===== src/rtl/nibble_reg_loader_if.sv =====
// Bus bundle for nibble_reg_loader: beat/clear/commit/readback controls and loader outputs.
interface nibble_reg_loader_if #(
  parameter int unsigned NUM_CH = 2,
  parameter int unsigned REG_W  = 32,
  parameter int unsigned DATA_W = 4
);
  localparam int unsigned CH_W = $clog2(NUM_CH);

  logic                    in_valid;
  logic [CH_W-1:0]         in_ch;
  logic [DATA_W-1:0]       in_data;
  logic                    clr_req;
  logic [NUM_CH-1:0]       clr_mask;
  logic                    commit;
  logic                    rd_start;
  logic [CH_W-1:0]         rd_ch;
  logic [NUM_CH*REG_W-1:0] regs_out;
  logic [NUM_CH-1:0]       loaded;
  logic [DATA_W-1:0]       rd_data;
  logic                    rd_valid;
  logic                    busy;

  modport master (
    output in_valid, in_ch, in_data, clr_req, clr_mask, commit, rd_start, rd_ch,
    input  regs_out, loaded, rd_data, rd_valid, busy
  );

  modport slave (
    input  in_valid, in_ch, in_data, clr_req, clr_mask, commit, rd_start, rd_ch,
    output regs_out, loaded, rd_data, rd_valid, busy
  );
endinterface


===== src/rtl/nibble_reg_loader.sv =====
// Multi-channel beat-serial register loader with shadow commit and masked clear.
// Define LOADER_READBACK_EN to build the beat-serial shadow readback path.
module nibble_reg_loader #(
  parameter int unsigned NUM_CH = 2,
  parameter int unsigned REG_W  = 32,
  parameter int unsigned DATA_W = 4
) (
  input logic               clk,
  input logic               rst,
  nibble_reg_loader_if.slave bus
);
  localparam int unsigned BEATS = REG_W / DATA_W;
  localparam int unsigned CH_W  = $clog2(NUM_CH);
  localparam int unsigned CNT_W = $clog2(BEATS + 1);
  localparam logic [CNT_W-1:0] BeatsC = CNT_W'(BEATS);

  logic [REG_W-1:0] sh_q  [NUM_CH];
  logic [REG_W-1:0] sh_d  [NUM_CH];
  logic [CNT_W-1:0] cnt_q [NUM_CH];
  logic [CNT_W-1:0] cnt_d [NUM_CH];
  logic [REG_W-1:0] shd_q [NUM_CH];
  logic [REG_W-1:0] shd_d [NUM_CH];
  logic [NUM_CH-1:0] loaded_w;

  for (genvar g = 0; g < NUM_CH; g++) begin : g_out
    assign loaded_w[g]                   = (cnt_q[g] == BeatsC);
    assign bus.regs_out[g*REG_W +: REG_W] = shd_q[g];
  end
  assign bus.loaded = loaded_w;

  // Priority per channel: commit, then beat on top of it, then clear overrides both.
  always_comb begin
    for (int i = 0; i < NUM_CH; i++) begin
      sh_d[i]  = sh_q[i];
      shd_d[i] = shd_q[i];
      cnt_d[i] = (bus.commit && loaded_w[i]) ? '0 : cnt_q[i];
      if (bus.commit && loaded_w[i]) begin
        shd_d[i] = sh_q[i];
      end
      if (bus.in_valid && (bus.in_ch == CH_W'(i))) begin
        sh_d[i] = REG_W'({sh_q[i], bus.in_data});
        if (cnt_d[i] != BeatsC) begin
          cnt_d[i] = cnt_d[i] + 1'b1;
        end
      end
      if (bus.clr_req && bus.clr_mask[i]) begin
        sh_d[i]  = '0;
        cnt_d[i] = '0;
      end
    end
  end

  always_ff @(posedge clk or posedge rst) begin
    if (rst) begin
      for (int i = 0; i < NUM_CH; i++) begin
        sh_q[i]  <= '0;
        cnt_q[i] <= '0;
        shd_q[i] <= '0;
      end
    end else begin
      sh_q  <= sh_d;
      cnt_q <= cnt_d;
      shd_q <= shd_d;
    end
  end

`ifdef LOADER_READBACK_EN
  localparam logic [0:0] StIdle = 1'b0;
  localparam logic [0:0] StRead = 1'b1;

  logic [0:0]       state_q, state_d;
  logic [CNT_W-1:0] idx_q, idx_d;
  logic [REG_W-1:0] snap_q, snap_d;

  // The snapshot shifts left each beat so the current beat always sits in the top bits.
  always_comb begin
    state_d = state_q;
    idx_d   = idx_q;
    snap_d  = snap_q;
    case (state_q)
      StIdle: begin
        if (bus.rd_start && (32'(bus.rd_ch) < NUM_CH)) begin
          state_d = StRead;
          idx_d   = '0;
          snap_d  = shd_q[bus.rd_ch];
        end
      end
      StRead: begin
        snap_d = snap_q << DATA_W;
        if (idx_q == BeatsC - 1'b1) begin
          state_d = StIdle;
          idx_d   = '0;
        end else begin
          idx_d = idx_q + 1'b1;
        end
      end
      default: state_d = StIdle;
    endcase
  end

  always_ff @(posedge clk or posedge rst) begin
    if (rst) begin
      state_q <= StIdle;
      idx_q   <= '0;
      snap_q  <= '0;
    end else begin
      state_q <= state_d;
      idx_q   <= idx_d;
      snap_q  <= snap_d;
    end
  end

  assign bus.rd_valid = (state_q == StRead);
  assign bus.busy     = (state_q == StRead);
  assign bus.rd_data  = (state_q == StRead) ? snap_q[REG_W-1 -: DATA_W] : '0;
`else
  logic unused_rd;
  assign unused_rd    = ^{bus.rd_start, bus.rd_ch};
  assign bus.rd_valid = 1'b0;
  assign bus.busy     = 1'b0;
  assign bus.rd_data  = '0;
`endif
endmodule

===== src/flat_wrapper.sv =====
// flat-port wrapper written by rule: the top's interface ports become plain ports
module nibble_reg_loader_flat 
#(
  parameter int unsigned NUM_CH = 2,
  parameter int unsigned REG_W  = 32,
  parameter int unsigned DATA_W = 4
)
  (clk, rst, bus_in_valid, bus_in_ch, bus_in_data, bus_clr_req, bus_clr_mask, bus_commit, bus_rd_start, bus_rd_ch, bus_regs_out, bus_loaded, bus_rd_data, bus_rd_valid, bus_busy);
  nibble_reg_loader_if #(.NUM_CH(NUM_CH), .REG_W(REG_W), .DATA_W(DATA_W)) bus_i ();
  input logic clk;
  input logic rst;
  input wire logic [$bits(bus_i.in_valid)-1:0] bus_in_valid;
  input wire logic [$bits(bus_i.in_ch)-1:0] bus_in_ch;
  input wire logic [$bits(bus_i.in_data)-1:0] bus_in_data;
  input wire logic [$bits(bus_i.clr_req)-1:0] bus_clr_req;
  input wire logic [$bits(bus_i.clr_mask)-1:0] bus_clr_mask;
  input wire logic [$bits(bus_i.commit)-1:0] bus_commit;
  input wire logic [$bits(bus_i.rd_start)-1:0] bus_rd_start;
  input wire logic [$bits(bus_i.rd_ch)-1:0] bus_rd_ch;
  output wire logic [$bits(bus_i.regs_out)-1:0] bus_regs_out;
  output wire logic [$bits(bus_i.loaded)-1:0] bus_loaded;
  output wire logic [$bits(bus_i.rd_data)-1:0] bus_rd_data;
  output wire logic [$bits(bus_i.rd_valid)-1:0] bus_rd_valid;
  output wire logic [$bits(bus_i.busy)-1:0] bus_busy;
  assign bus_i.in_valid = bus_in_valid;
  assign bus_i.in_ch = bus_in_ch;
  assign bus_i.in_data = bus_in_data;
  assign bus_i.clr_req = bus_clr_req;
  assign bus_i.clr_mask = bus_clr_mask;
  assign bus_i.commit = bus_commit;
  assign bus_i.rd_start = bus_rd_start;
  assign bus_i.rd_ch = bus_rd_ch;
  assign bus_regs_out = bus_i.regs_out;
  assign bus_loaded = bus_i.loaded;
  assign bus_rd_data = bus_i.rd_data;
  assign bus_rd_valid = bus_i.rd_valid;
  assign bus_busy = bus_i.busy;
  nibble_reg_loader #(.NUM_CH(NUM_CH), .REG_W(REG_W), .DATA_W(DATA_W)) u_core (.clk(clk), .rst(rst), .bus(bus_i));
endmodule

===== config.mk =====
export PLATFORM = asap7
export DESIGN_NAME = nibble_reg_loader_flat
export DESIGN_NICKNAME = d
export VERILOG_FILES = /design/src/rtl/nibble_reg_loader_if.sv /design/src/rtl/nibble_reg_loader.sv /design/src/flat_wrapper.sv
export SDC_FILE = /design/constraint.sdc
export NUM_CORES = 1
export LEC_CHECK = 0
export ABC_CLOCK_PERIOD_IN_PS = 940
export BUFFER_PORTS_ARGS = -buffer_cell BUFx4_ASAP7_75t_R
export CORE_MARGIN = 2
export CORE_UTILIZATION = 44
export CORNER = WC
export DETAILED_ROUTE_END_ITERATION = 8
export PLACE_DENSITY_LB_ADDON = 0.05
export SYNTH_ARGS = -nofsm -noshare
export SYNTH_HDL_FRONTEND = slang
export SYNTH_SLANG_ARGS = --single-unit

===== constraint.sdc =====
# times in ps, capacitances in fF
create_clock -name clk -period 940 [get_ports clk]
set_input_delay 94 -clock clk [delete_from_list [all_inputs] [get_ports clk]]
set_output_delay 94 -clock clk [all_outputs]
set_load 5 [all_outputs]

== After elaboration in Yosys (flattened, before gate mapping) ==
Index checks and enable logic that the tools add are counted.
Word-level totals
  flip-flop bits (word level): 136
  latch bits: 0
  bits in writable memories: 0
  bits in read-only memories: 0
  input port bits: 14
  output and inout port bits: 72
  word-level logic and storage cells: 33
  memories: 0
Cells by class
  $add $sub $neg: 2
  $mul: 0
  divide/modulo/power cells: 0
  order comparisons: 0
  equal/unequal tests: 4
  shifts and indexed selects: 0
  mux-type cells: 12
  bitwise operators: 1
  reduce and logical (&&, ||, !) cells: 8
Operators with widths (count)
  $mux W32: 4
  $mux W4: 8
  $add A4 B1 Y4 const B: 2
  $eq A4 B4 Y1 const B: 2
  $ne A4 B4 Y1 const B: 2
  $logic_and A1 B1 Y1: 6
  $reduce_bool A2 Y1: 2
  $not A1 Y1: 1

== Depth between registers and ports, before layout ==
Gate-level depths: netlist of the first run.
  depth after elaboration: 7
  depth in mapped cells: 6

== Worst setup path after synthesis of the first run ==
OpenSTA, ideal clock, no wires.
  path type: reg2reg
  from: register u_core.cnt_q[4] (netlist name)
  to: register u_core.shd_q (netlist bit u_core.bus.regs_out[29])
  setup time: 34.6 ps
  arrival time: 311.8 ps
  setup slack: 593.6 ps
  stages on the path, launching flop included: 6
  buffers on the path: 2
  period minus slack after synthesis: 346.4 ps
  cell sequence: DFFASRHQNx1 AND3x2 AND3x2 BUFx12f BUFx12f OA21x2
Between the ends
  cells in the longest elaborated chain, start to end: 2
RTL lines
  start: declaration: RTL line nibble_reg_loader.sv:19  | logic [CNT_W-1:0] cnt_q [NUM_CH];
  start signal: assignment: RTL line nibble_reg_loader.sv:62  | cnt_q <= cnt_d;
  $eq A4 B4 Y1: RTL line nibble_reg_loader.sv:26  | assign loaded_w[g] = (cnt_q[g] == BeatsC);
  $logic_and A1 B1 Y1: RTL line nibble_reg_loader.sv:37  | if (bus.commit && loaded_w[i]) begin
  end signal: indexed assignment: RTL line nibble_reg_loader.sv:58  | shd_q[i] <= '0;
  end signal: assignment: RTL line nibble_reg_loader.sv:63  | shd_q <= shd_d;
  end: declaration: RTL line nibble_reg_loader.sv:21  | logic [REG_W-1:0] shd_q [NUM_CH];
Every way passes these cells.
A chain may end at the register's enable or synchronous reset.

== Worst setup path after layout of the first run ==
  from: register u_core.cnt_q[4] (netlist name)
  to: register u_core.shd_q (netlist bit u_core.bus.regs_out[22])
Same word-level chain as after synthesis.

==> results of run 1 <==
worst register-to-register path: stages (launching register included):
cell and delay [ps]:
DFFASRHQNx1_ASAP7_75t_R 116, AND3x2_ASAP7_75t_R 67, AND3x2_ASAP7_75t_R 115, BUFx3_ASAP7_75t_R 124
OA21x2_ASAP7_75t_R 85
placed cells by master (no fill, tap or decap):
| master | instances |
|---|---|
| BUFx4_ASAP7_75t_R | 78 |
| INVx2_ASAP7_75t_R | 2 |
| OA21x2_ASAP7_75t_R | 66 |
| AOI211x1_ASAP7_75t_R | 1 |
| OR5x2_ASAP7_75t_R | 1 |
| OR4x2_ASAP7_75t_R | 1 |
| BUFx10_ASAP7_75t_R | 20 |
| INVx3_ASAP7_75t_R | 2 |
| AND2x2_ASAP7_75t_R | 5 |
| BUFx5_ASAP7_75t_R | 2 |
| NAND2x1_ASAP7_75t_R | 114 |
| AND3x2_ASAP7_75t_R | 2 |
| BUFx2_ASAP7_75t_R | 6 |
| TIELOx1_ASAP7_75t_R | 6 |
| INVx1_ASAP7_75t_R | 121 |
| OR4x1_ASAP7_75t_R | 1 |
| DFFASRHQNx1_ASAP7_75t_R | 136 |
| OAI21x1_ASAP7_75t_R | 2 |
| AND3x1_ASAP7_75t_R | 6 |
| OR3x1_ASAP7_75t_R | 20 |
| BUFx8_ASAP7_75t_R | 3 |
| OA211x2_ASAP7_75t_R | 65 |
| XOR2x2_ASAP7_75t_R | 2 |
| INVx4_ASAP7_75t_R | 3 |
| NAND2x2_ASAP7_75t_R | 2 |
| NOR2x1_ASAP7_75t_R | 1 |
| BUFx3_ASAP7_75t_R | 2 |
| AO21x1_ASAP7_75t_R | 2 |
| TIEHIx1_ASAP7_75t_R | 136 |
area by class of cell:
cell class / instances / area (µm²)
Clock buffer: 28 / 5.00
Clock inverter: 4 / 0.321
Fill cell: 1157 / 105
Inverter: 124 / 5.50
Multi-Input combinational cell: 291 / 28.8
Sequential cell: 136 / 51.6
Tap cell: 108 / 3.15
Tie cell: 142 / 6.21
Timing Repair Buffer: 83 / 8.41
stage by stage:
| step | hold slack, ps | instance area (µm²) | utilization [%] |
|---|---|---|---|
| final | 26.3 | 109 | 50.9 |
| after global routing | 25.1 | 109 | 50.9 |
| after CTS | 29.0 | 109 | 50.9 |
| after detailed placement | 104 | 104 | 48.4 |
| after global placement | 104 | 104 | 48.4 |
| after floorplan | 99.5 | 102 | - |
metal layers:
metal | GRT usage, % | share of wire [%] | up-vias
M7 | 0 | 0 | -
M6 | 0 | 0 | 0
M5 | 1.86 | 3.0 | 0
M4 | 2.37 | 8.1 | 57
M3 | 10.9 | 47 | 216
M2 | 13.7 | 42 | 3169
M1 | - | - | 2123
sequential cells by signal (all words and copies together), names as in the netlist:
| name | count |
|---|---|
| u_core.cnt_q | 8 |
| u_core.sh_q | 64 |
| u_core.bus.regs_out | 64 |
cells by family (layout without fill, tap and decap cells):
kind of cell / count (synthesis) / count (layout)
AOI/OAI and AO/OA: 136 / 136
xor gates and xnor gates: 2 / 2
buffers and inverters: 229 / 239
DFF: 136 / 136
other: 2 / 142
and+or+nand+nor: 153 / 153
final timing paths:
path | from | slack [ps] | cells after the start | endpoint
max in group asynchronous | rst | 691 | 3 | u_core.bus.regs_out[12]
min | rst | 26 | 2 | u_core.sh_q[29]
max reg2reg | u_core.cnt_q[4] | 400 | 4 | u_core.bus.regs_out[22]
min in group clk | bus_in_data[2] | 33 | 2 | u_core.sh_q[34]
min reg2reg | u_core.sh_q[57] | 95 | 2 | u_core.bus.regs_out[25]
max | u_core.cnt_q[4] | 400 | 4 | u_core.bus.regs_out[22]
power groups by stage:
stage / registers, µW / clock network (µW) / logic (µW)
after floorplan: 148 / 0 / 89.7
after global placement: 149 / 0 / 114
after detailed placement: 149 / 0 / 115
after CTS: 147 / 138 / 115
after global routing: 148 / 143 / 120
final: 147 / 136 / 114
==> out/qor.yml, run 1 <==
outcome: "completed"
worstSetupStartpointType: "flip-flop"
hold_class: "in2async"
antennaDiodeCount: 0
post_drt_wl_per_cell_um: 1.80
setup_tns_ps: 0
post-place-cells: 884
synth-async-reset-ratio_pct: 100
place_hpwl_mm: 1.09
crit_path_cell_trace: "AND3x2 > AND3x2 > BUFx3 > OA21x2"
worstMarginPinSlew_ps: 250
cts.repair_timing.setup_buffer_count: 0
vdd_ir_drop_max_mv: 1.10
yosys.area_share.simple_pct: 14.2
clock_pin_slew_on_the_worst_setup_and_hold_paths_ps: 22
place.gp.congestion: 0.539
yosys-top-cells-count: "DFFASRHQNx1_ASAP7_75t_R (136), INVx1_ASAP7_75t_R (122), NAND2x1_ASAP7_75t_R (114)"
worst_skew_pair_latency_ps: 121
core_um2: 214
combPwrFrac_pct: 28.6
leakage_uw: 1.06
largest_family_of_logic_cells_by_synthesized_area: "buffers and inverters"
most_numerous_cell_in_the_yosys_netlist: "DFFASRHQNx1_ASAP7_75t_R"
cpLargestDelayFamily: "simple AND/OR/NAND/NOR gates"
die_area_um2: 351
yosys.area_share.adder_pct: 0
finalNonFillerCells: 916
groute.usage.overall_pct: 5.84
final_net_count: 809
numPortBuffers: 77
route.detailed.drc: 0
final-hold-violation-count: 0
postLayoutSetupSlackWorst_ps: 400
post_synthesis_compound_gate_area_fraction_pct: 15.6
fmaxAchievable_mhz: 1850
clock_sink_count: 136
floorplan.initialDensity_pct: 44.7
cts_tree: "built"
synthesis.area_per_instance_um2: 0.145
rsz0062_at_grt: "no"
die-width_um: 18.7
p_sw_share_pct: 31.4
synthXorXnorAreaFrac_pct: 0.335
grt_overflow_total: 0
worstSetupPathType: "reg2reg"
p_per_area_nw_per_um2: 3640
critical_path.max_stage_delay_ps: 123
layout_min_cycle_time_ps: 540
detail_route.wirelength_mm: 1.65
m2Wirelength_um: 689
cp.arrival_ps: 627
cts.root.buffer_cell: "BUFx4_ASAP7_75t_R"
detail_route.first_pass.iterations: 4
first_global_vias: 5242
cp_slowest_cell: "BUFx3_ASAP7_75t_R"
cts.repair.resized: 0
drt_iter0_drcs: 219
path_buf_inv: 1
rows: 54
timing.final.setup_violations: 0
worst_slack_at_placement_ps: 409
worst_clock_skew_ps: 7.96
timing.max_cap.violations: 0
slew_headroom_pct: 21.7
power.internal_uw: 271
routed-wl-m4_um: 134
numCtsBuffers: 17
grt_max_degree: 78
crit_path_end_kind: "flip-flop"
yosysUniqueCellTypes: 26
syn-instance-count: 658
finalCritPeriodShare_pct: 57.5
post-synth-top-area-fraction_pct: 53.9
floorplan.die.height_um: 18.7
antenna_violating_nets_post_route: 0
design.portCount: 86
vias_per_instance: 6.08
syn-cell-area_um2: 95.6
total_power_uw: 397
layout_cell_share_with_drive_strength_beyond_1_pct: 32.4
num_vias: 5565
seq_power_share_pct: 37.0
wl_m3_um: 776
synth.ff_latch_count: 136
wire_length_of_the_first_global_routing_pass_mm: 2.68
p_clk_share_pct: 34.3
critical_path_peak_fanout: 40
yosysTopAreaCell: "DFFASRHQNx1_ASAP7_75t_R"
post_synth_main_area_contributors: "DFFASRHQNx1_ASAP7_75t_R (54%), NAND2x1_ASAP7_75t_R (10%), OA211x2_ASAP7_75t_R (7.9%), OA21x2_ASAP7_75t_R (7.0%), BUFx2_ASAP7_75t_R (6.3%)"
finalMaxSlewViolations: 0
net-switching-power_uw: 125
clock_tree.htree_level_count: 4
path_common_cell: "AND3x2_ASAP7_75t_R"
yosys_warning_count: 1
synthFlopType: "DFFASRHQNx1_ASAP7_75t_R"
crit_required_ps: 1027
areaGrowthSynthToFinish_pct: 13.9
postCtsHoldBufs: 0
clock_path_buffers: 2
yosysSeqAreaShare_pct: 53.9
Note: power is estimated with default switching activity, not from simulation.
==> run 2, diff against run 1 <==
Settings changed: ABC_CLOCK_PERIOD_IN_PS 940 to 500.
Clock period 940 ps to 500 ps, I/O delays scaled along.
==> run 2 against run 1 <==
The run now ends with negative hold slack unresolved. Clock power up 88%. Critical path depth unchanged. Die area unchanged. Via count rose by 1.2%. Cell count is 1.1% higher. Power up 88%. Sequential cell count unchanged. Non-clock buffer count grew 10. Cell area rose by 0.76%. Routed wire length is 0.85% lower. Clock skew decreased by 0.17 ps.
==> out/qor.yml, run 2 (same netlist as run 1, synthesis figures left out) <==
outcome: "finished with violations"
failed_checks: "negative hold slack"
design.portCount: 86  # unchanged
numPortBuffers: 77  # unchanged
die_area_um2: 351  # unchanged
grt_max_degree: 92  # +18%
m2Wirelength_um: 680  # -1.3%
rows: 54  # unchanged
antennaDiodeCount: 0  # unchanged
worst_skew_pair_latency_ps: 123  # about the same
finalMaxSlewViolations: 0  # unchanged
drt_iter0_drcs: 92  # -58%
areaGrowthSynthToFinish_pct: 14.8
slew_headroom_pct: 1.82  # -20 points
setup_tns_ps: 0  # unchanged
p_clk_share_pct: 34.2  # about the same
floorplan.initialDensity_pct: 44.7  # unchanged
vias_per_instance: 6.08  # about the same
p_sw_share_pct: 32.2  # +0.77 points
vdd_ir_drop_max_mv: 2.23  # +100%
worst_slack_at_placement_ps: 96.7  # -312 ps
multi_input_comb_area_um2: 28.8  # unchanged
crit_required_ps: 450  # -577 ps
worst-r2r-cell-count: 4  # unchanged
groute.usage.overall_pct: 5.81  # -0.029 points
num_vias: 5631  # +1.2%
critical_path_peak_fanout: 6  # -85%
first_global_vias: 5257  # +0.29%
numCtsBuffers: 17  # unchanged
clock_path_buffers: 2  # unchanged
cts_tree: "built"
post_drt_wl_per_cell_um: 1.77  # -1.9%
leakage_uw: 1.07  # +1.5%
worstSetupStartpointType: "flip-flop"
antenna_violating_nets_post_route: 0  # unchanged
sequential_cell_area_um2: 51.6  # unchanged
maxUsedRoutingLayer: "M5"
rsz0062_at_grt: "no"
routed-wl-m4_um: 122  # -9.0%
clock_tree.htree_level_count: 4  # unchanged
postLayoutSetupSlackWorst_ps: 65.7  # -334 ps
clock_pin_slew_on_the_worst_setup_and_hold_paths_ps: 23  # about the same
rr_endpoint: "u_core.bus.regs_out[63]"
die-width_um: 18.7  # unchanged
seq_power_share_pct: 37.0  # about the same
r2r-start: "u_core.cnt_q[0]"
core_um2: 214  # unchanged
worstMarginPinSlew_ps: 314  # +63.7 ps
fin_util_pct: 51.3  # +0.39 points
hold_class: "in2async"
fin_hold_ws_ps: -3.97  # -30.3 ps
placed_cell_area_um2: 104  # +0.48%
worstSetupPathType: "reg2out"
cts.root.buffer_cell: "BUFx4_ASAP7_75t_R"
wire_length_of_the_first_global_routing_pass_mm: 2.65  # -1.2%
layout_cell_share_with_drive_strength_beyond_1_pct: 33.3  # +0.83 points
power.internal_uw: 504  # +86%
cp.arrival_ps: 384  # -243 ps
detail_route.first_pass.iterations: 4  # unchanged
final-hold-violation-count: 7  # +7
filler_cell_count: 1107  # -4.3%
final_design_area_no_fill_um2: 110  # +0.76%
layout_min_cycle_time_ps: 434
grt_overflow_total: 0  # unchanged
ff2ff_setup_slack_ps: 86  # -314 ps
net-switching-power_uw: 240  # +92%
detail_route.wirelength_mm: 1.64  # -0.85%
most-common-layout-cells: "DFFASRHQNx1_ASAP7_75t_R (136), TIEHIx1_ASAP7_75t_R (136), INVx1_ASAP7_75t_R (121), NAND2x1_ASAP7_75t_R (114), BUFx4_ASAP7_75t_R (78)"
place.gp.congestion: 0.543  # +0.69%
combPwrFrac_pct: 28.7  # about the same
final_net_count: 819  # +1.2%
timing.final.setup_violations: 0  # unchanged
clock_sink_count: 136  # unchanged
route.detailed.drc: 0  # unchanged
floorplan.die.height_um: 18.7  # unchanged
wl_m3_um: 785  # +1.2%
place_hpwl_mm: 1.12  # +2.2%
crit_path_end_kind: "output pin"
worst_clock_skew_ps: 7.79  # -0.171 ps
fmaxAchievable_mhz: 2300
finalCritPeriodShare_pct: 86.9
p_per_area_nw_per_um2: 6780  # +86%
timing.max_cap.violations: 0  # unchanged
-- run 2: repair_timing --
| action | CTS | global route |
|---|---|---|
| setup endpoints to repair | 0 | 0 |
| setup buffers | 0 | 0 |
| endpoints found under the hold margin | 41 | 0 |
| gates resized for setup | 0 | 0 |
| hold buffers | 5 | 0 |
-- run 2: worst max path at each step --
stage	from	end	slack [ps]	cells after the start
floorplan	rst	u_core.bus.regs_out[0]	140	1
global placement	u_core.cnt_q[4]	u_core.bus.regs_out[8]	98	4
detailed placement	u_core.cnt_q[4]	u_core.bus.regs_out[1]	97	4
CTS	u_core.cnt_q[4]	bus_loaded[0]	61	4
global route	u_core.cnt_q[4]	bus_loaded[0]	46	4
finish	u_core.cnt_q[4]	bus_loaded[0]	66	4
-- run 2: per-stage QoR --
step	hold WS, ps	instances	power (µW)
finish	-3.97	926	745
global route	6.34	926	772
CTS	10.5	926	753
detailed placement	103	889	496
global placement	103	889	494
floorplan	95.4	798	445
-- run 2: worst max-delay path, stage by stage (launching register included) --
cell and delay [ps]:
DFFASRHQNx1_ASAP7_75t_R 117, AND3x2_ASAP7_75t_R 66, NAND2x1_ASAP7_75t_R 19, INVx1_ASAP7_75t_R 16, BUFx4_ASAP7_75t_R 43
-- run 2: final cells by class --
type	count	share of cell area, %
Tap cell	108	2.87
Inverter	124	5.03
Tie cell	142	5.66
Clock buffer	24	4.20
Clock inverter	8	0.624
Timing Repair Buffer	93	8.42
Sequential cell	136	46.9
Multi-Input combinational cell	291	26.3
-- run 2: power by group through the flow --
stage / clock network (µW) / logic (µW) / registers (µW)
2_1_floorplan: 0 / 168 / 277
3_3_place_gp: 0 / 214 / 280
3_5_place_dp: 0 / 215 / 280
4_1_cts: 260 / 217 / 276
5_1_grt: 268 / 225 / 279
6_report: 255 / 214 / 276
-- run 2: per-layer routing --
| metal | track usage [%] | vias to the layer above |
|---|---|---|
| M1 | - | 2143 |
| M2 | 13.6 | 3204 |
| M3 | 10.7 | 226 |
| M4 | 2.49 | 58 |
| M5 | 1.81 | 0 |
| M6 | 0 | 0 |
| M7 | 0 | - |
==> run 3, diff against run 2 <==
Settings changed: ABC_AREA set to 1.
==> run 3 against run 2 <==
The run now ends clean. Power rose by 1.8%. Critical path depth up 1. First-iteration DRC count grew 46%. Count of clock-buffer cells in the layout rose by 6. Synthesized cell count down 8.8%.
==> out/qor.yml, run 3 <==
outcome: "completed"
slew_headroom_pct: 28.2  # +26 points
most-common-layout-cells: "DFFASRHQNx1_ASAP7_75t_R (136), TIEHIx1_ASAP7_75t_R (136), INVx1_ASAP7_75t_R (126), BUFx4_ASAP7_75t_R (78), NAND2x1_ASAP7_75t_R (70)"
post-synth-top-area-fraction_pct: 57.7  # +3.8 points
core_um2: 199  # -7.2%
floorplan.die.height_um: 18.3  # -2.6%
timing.max_cap.violations: 0  # unchanged
route.detailed.drc: 0  # unchanged
die-width_um: 18.3  # -2.6%
rows: 52  # -3.7%
floorplan.initialDensity_pct: 45.0  # +0.32 points
syn-cell-area_um2: 89.4  # -6.6%
antenna_violating_nets_post_route: 0  # unchanged
sequential_cell_area_um2: 51.6  # unchanged
yosys-top-cells-count: "DFFASRHQNx1_ASAP7_75t_R (136), INVx1_ASAP7_75t_R (127), NAND2x1_ASAP7_75t_R (70)"
die_area_um2: 333  # -5.2%
postLayoutSetupSlackWorst_ps: 62.3  # -3.41 ps
wire_length_of_the_first_global_routing_pass_mm: 2.66  # +0.26%
fmaxAchievable_mhz: 2280  # -0.78%
synthesis.area_per_instance_um2: 0.149  # +2.5%
detail_route.wirelength_mm: 1.61  # -1.5%
worst_skew_pair_latency_ps: 122  # about the same
yosysUniqueCellTypes: 20  # -23%
grt_overflow_total: 0  # unchanged
antennaDiodeCount: 0  # unchanged
final_net_count: 833  # +1.7%
hold_class: "in2async"
yosys_warning_count: 1  # unchanged
cts.repair_timing.setup_buffer_count: 0  # unchanged
vdd_ir_drop_max_mv: 2.14  # -4.0%
place.gp.congestion: 0.534  # -1.7%
areaGrowthSynthToFinish_pct: 22.4
yosysSeqAreaShare_pct: 57.7  # +3.8 points
final-hold-violation-count: 0  # -7
worstMarginPinSlew_ps: 230  # -84.3 ps
num_vias: 5611  # -0.36%
numPortBuffers: 77  # unchanged
clock_path_buffers: 2  # unchanged
cts_tree: "built"
crit_required_ps: 586  # +136 ps
post_synth_main_area_contributors: "DFFASRHQNx1_ASAP7_75t_R (58%), NAND2x1_ASAP7_75t_R (6.9%), INVx1_ASAP7_75t_R (6.2%), OA21x2_ASAP7_75t_R (5.7%), AND3x1_ASAP7_75t_R (5.3%)"
cts.root.buffer_cell: "BUFx4_ASAP7_75t_R"
synthFlopType: "DFFASRHQNx1_ASAP7_75t_R"
maxUsedRoutingLayer: "M5"
setup_tns_ps: 0  # unchanged
clock_tree.htree_level_count: 4  # unchanged
post_drt_wl_per_cell_um: 1.73  # -2.3%
multi_input_comb_area_um2: 28.3  # -2.0%
worst_slack_at_placement_ps: 84.0  # -12.7 ps
critical_path_peak_fanout: 64  # +58
filler_cell_count: 1077  # -2.7%
rsz0062_at_grt: "no"
worstSetupStartpointType: "flip-flop"
final_design_area_no_fill_um2: 109  # -0.41%
vias_per_instance: 6.01  # -1.2%
synth-async-reset-ratio_pct: 100  # unchanged
worstSetupPathType: "reg2reg"
drt_iter0_drcs: 134  # +46%
grt_max_degree: 74  # -20%
m2Wirelength_um: 678  # -0.29%
clock_sink_count: 136  # unchanged
placed_cell_area_um2: 104  # -0.29%
p_per_area_nw_per_um2: 6930  # +2.2%
design.portCount: 86  # unchanged
yosysTopAreaCell: "DFFASRHQNx1_ASAP7_75t_R"
routed-wl-m4_um: 109  # -11%
synth.ff_latch_count: 136  # unchanged
crit_path_end_kind: "flip-flop"
finalCritPeriodShare_pct: 87.5  # +0.68 points
most_numerous_cell_in_the_yosys_netlist: "DFFASRHQNx1_ASAP7_75t_R"
first_global_vias: 5216  # -0.78%
layout_min_cycle_time_ps: 438  # +3.41 ps
groute.usage.overall_pct: 6.01  # +0.20 points
cp.arrival_ps: 524  # +140 ps
clock_pin_slew_on_the_worst_setup_and_hold_paths_ps: 22  # about the same
leakage_uw: 1.10  # +2.7%
numCtsBuffers: 17  # unchanged
finalMaxSlewViolations: 0  # unchanged
layout_cell_share_with_drive_strength_beyond_1_pct: 22.8  # -10 points
detail_route.first_pass.iterations: 2  # -2
wl_m3_um: 784  # -0.13%
worst_clock_skew_ps: 7.56  # -0.221 ps
timing.final.setup_violations: 0  # unchanged
syn-instance-count: 600  # -8.8%
place_hpwl_mm: 1.13  # +0.70%
cts.repair.resized: 0  # unchanged
==> run 3: cell types whose count changed after synthesis, moves of 3 or more <==
| cell | change |
|---|---|
| AND3x1_ASAP7_75t_R | +48 |
| AO21x1_ASAP7_75t_R | +50 |
| AOI21x1_ASAP7_75t_R | +4 |
| BUFx12f_ASAP7_75t_R | -4 |
| BUFx2_ASAP7_75t_R | -60 |
| BUFx3_ASAP7_75t_R | -3 |
| INVx1_ASAP7_75t_R | +5 |
| NAND2x1_ASAP7_75t_R | -44 |
| NOR2x1_ASAP7_75t_R | +8 |
| OA211x2_ASAP7_75t_R | -65 |
| OA21x2_ASAP7_75t_R | -16 |
| OAI21x1_ASAP7_75t_R | +32 |
| OR3x1_ASAP7_75t_R | -6 |
==> run 3: where the power goes <==
part	switching, µW	total (µW)	internal, µW
clock	89.2	248	158
combinational	128	238	109
sequential	27.3	273	245
total	244	758	513
==> run 3: cells by family (layout without fill, tap and decap cells) <==
kind of cell	Yosys count	in the layout	synth area share (%)
other cells	2	142	0.0979
flops	136	136	57.7
compound gates	140	140	15.8
simple gates	158	158	15.9
buf+inv	164	254	10.6
==> run 3: what timing repair did <==
action,in CTS,in global routing
hold buffers,6,0
hold endpoints to repair,80,0
endpoints found under the setup margin,0,0
==> run 3: final timing paths <==
| check | startpoint | end | slack (ps) | depth (start not counted) |
|---|---|---|---|---|
| max | u_core.cnt_q[4] | u_core.bus.regs_out[22] | 62 | 5 |
| min | rst | u_core.bus.regs_out[4] | 12 | 3 |
| max reg2reg | u_core.cnt_q[4] | u_core.bus.regs_out[22] | 62 | 5 |
| min reg2reg | u_core.sh_q[30] | u_core.bus.regs_out[62] | 81 | 1 |
| max in group asynchronous | rst | u_core.sh_q[28] | 311 | 4 |
| min in group clk | bus_in_data[3] | u_core.sh_q[3] | 17 | 4 |
==> run 3: per-stage QoR <==
step,power [µW],cells,hold WS [ps],utilization [%]
4_1_cts,767,934,13.3,55.1
3_5_place_dp,517,898,87.4,52.3
2_1_floorplan,442,740,77.1,-
5_1_grt,786,934,10.7,55.1
3_3_place_gp,516,898,86.8,52.3
6_report,758,934,12.3,55.1
==> run 3: cell type report <==
class / count / share of cell area (%)
Clock buffer: 30 / 4.64
Multi-Input combinational cell: 298 / 25.8
Timing Repair Buffer: 97 / 8.80
Tap cell: 104 / 2.77
Inverter: 127 / 5.13
Tie cell: 142 / 5.68
Sequential cell: 136 / 47.1
==> run 3: metal layers <==
metal,up-vias,GRT usage (%)
M1,2147,-
M2,3162,14.0
M3,237,11.5
M4,65,2.21
M5,0,1.85
M6,0,0
M7,-,0
==> run 3: worst max-delay path: stages (launching register included) <==
cell	delay, ps
DFFASRHQNx1_ASAP7_75t_R	132
NAND2x2_ASAP7_75t_R	40
NOR2x2_ASAP7_75t_R	32
NAND2x2_ASAP7_75t_R	20
BUFx6f_ASAP7_75t_R	62
OA21x2_ASAP7_75t_R	67
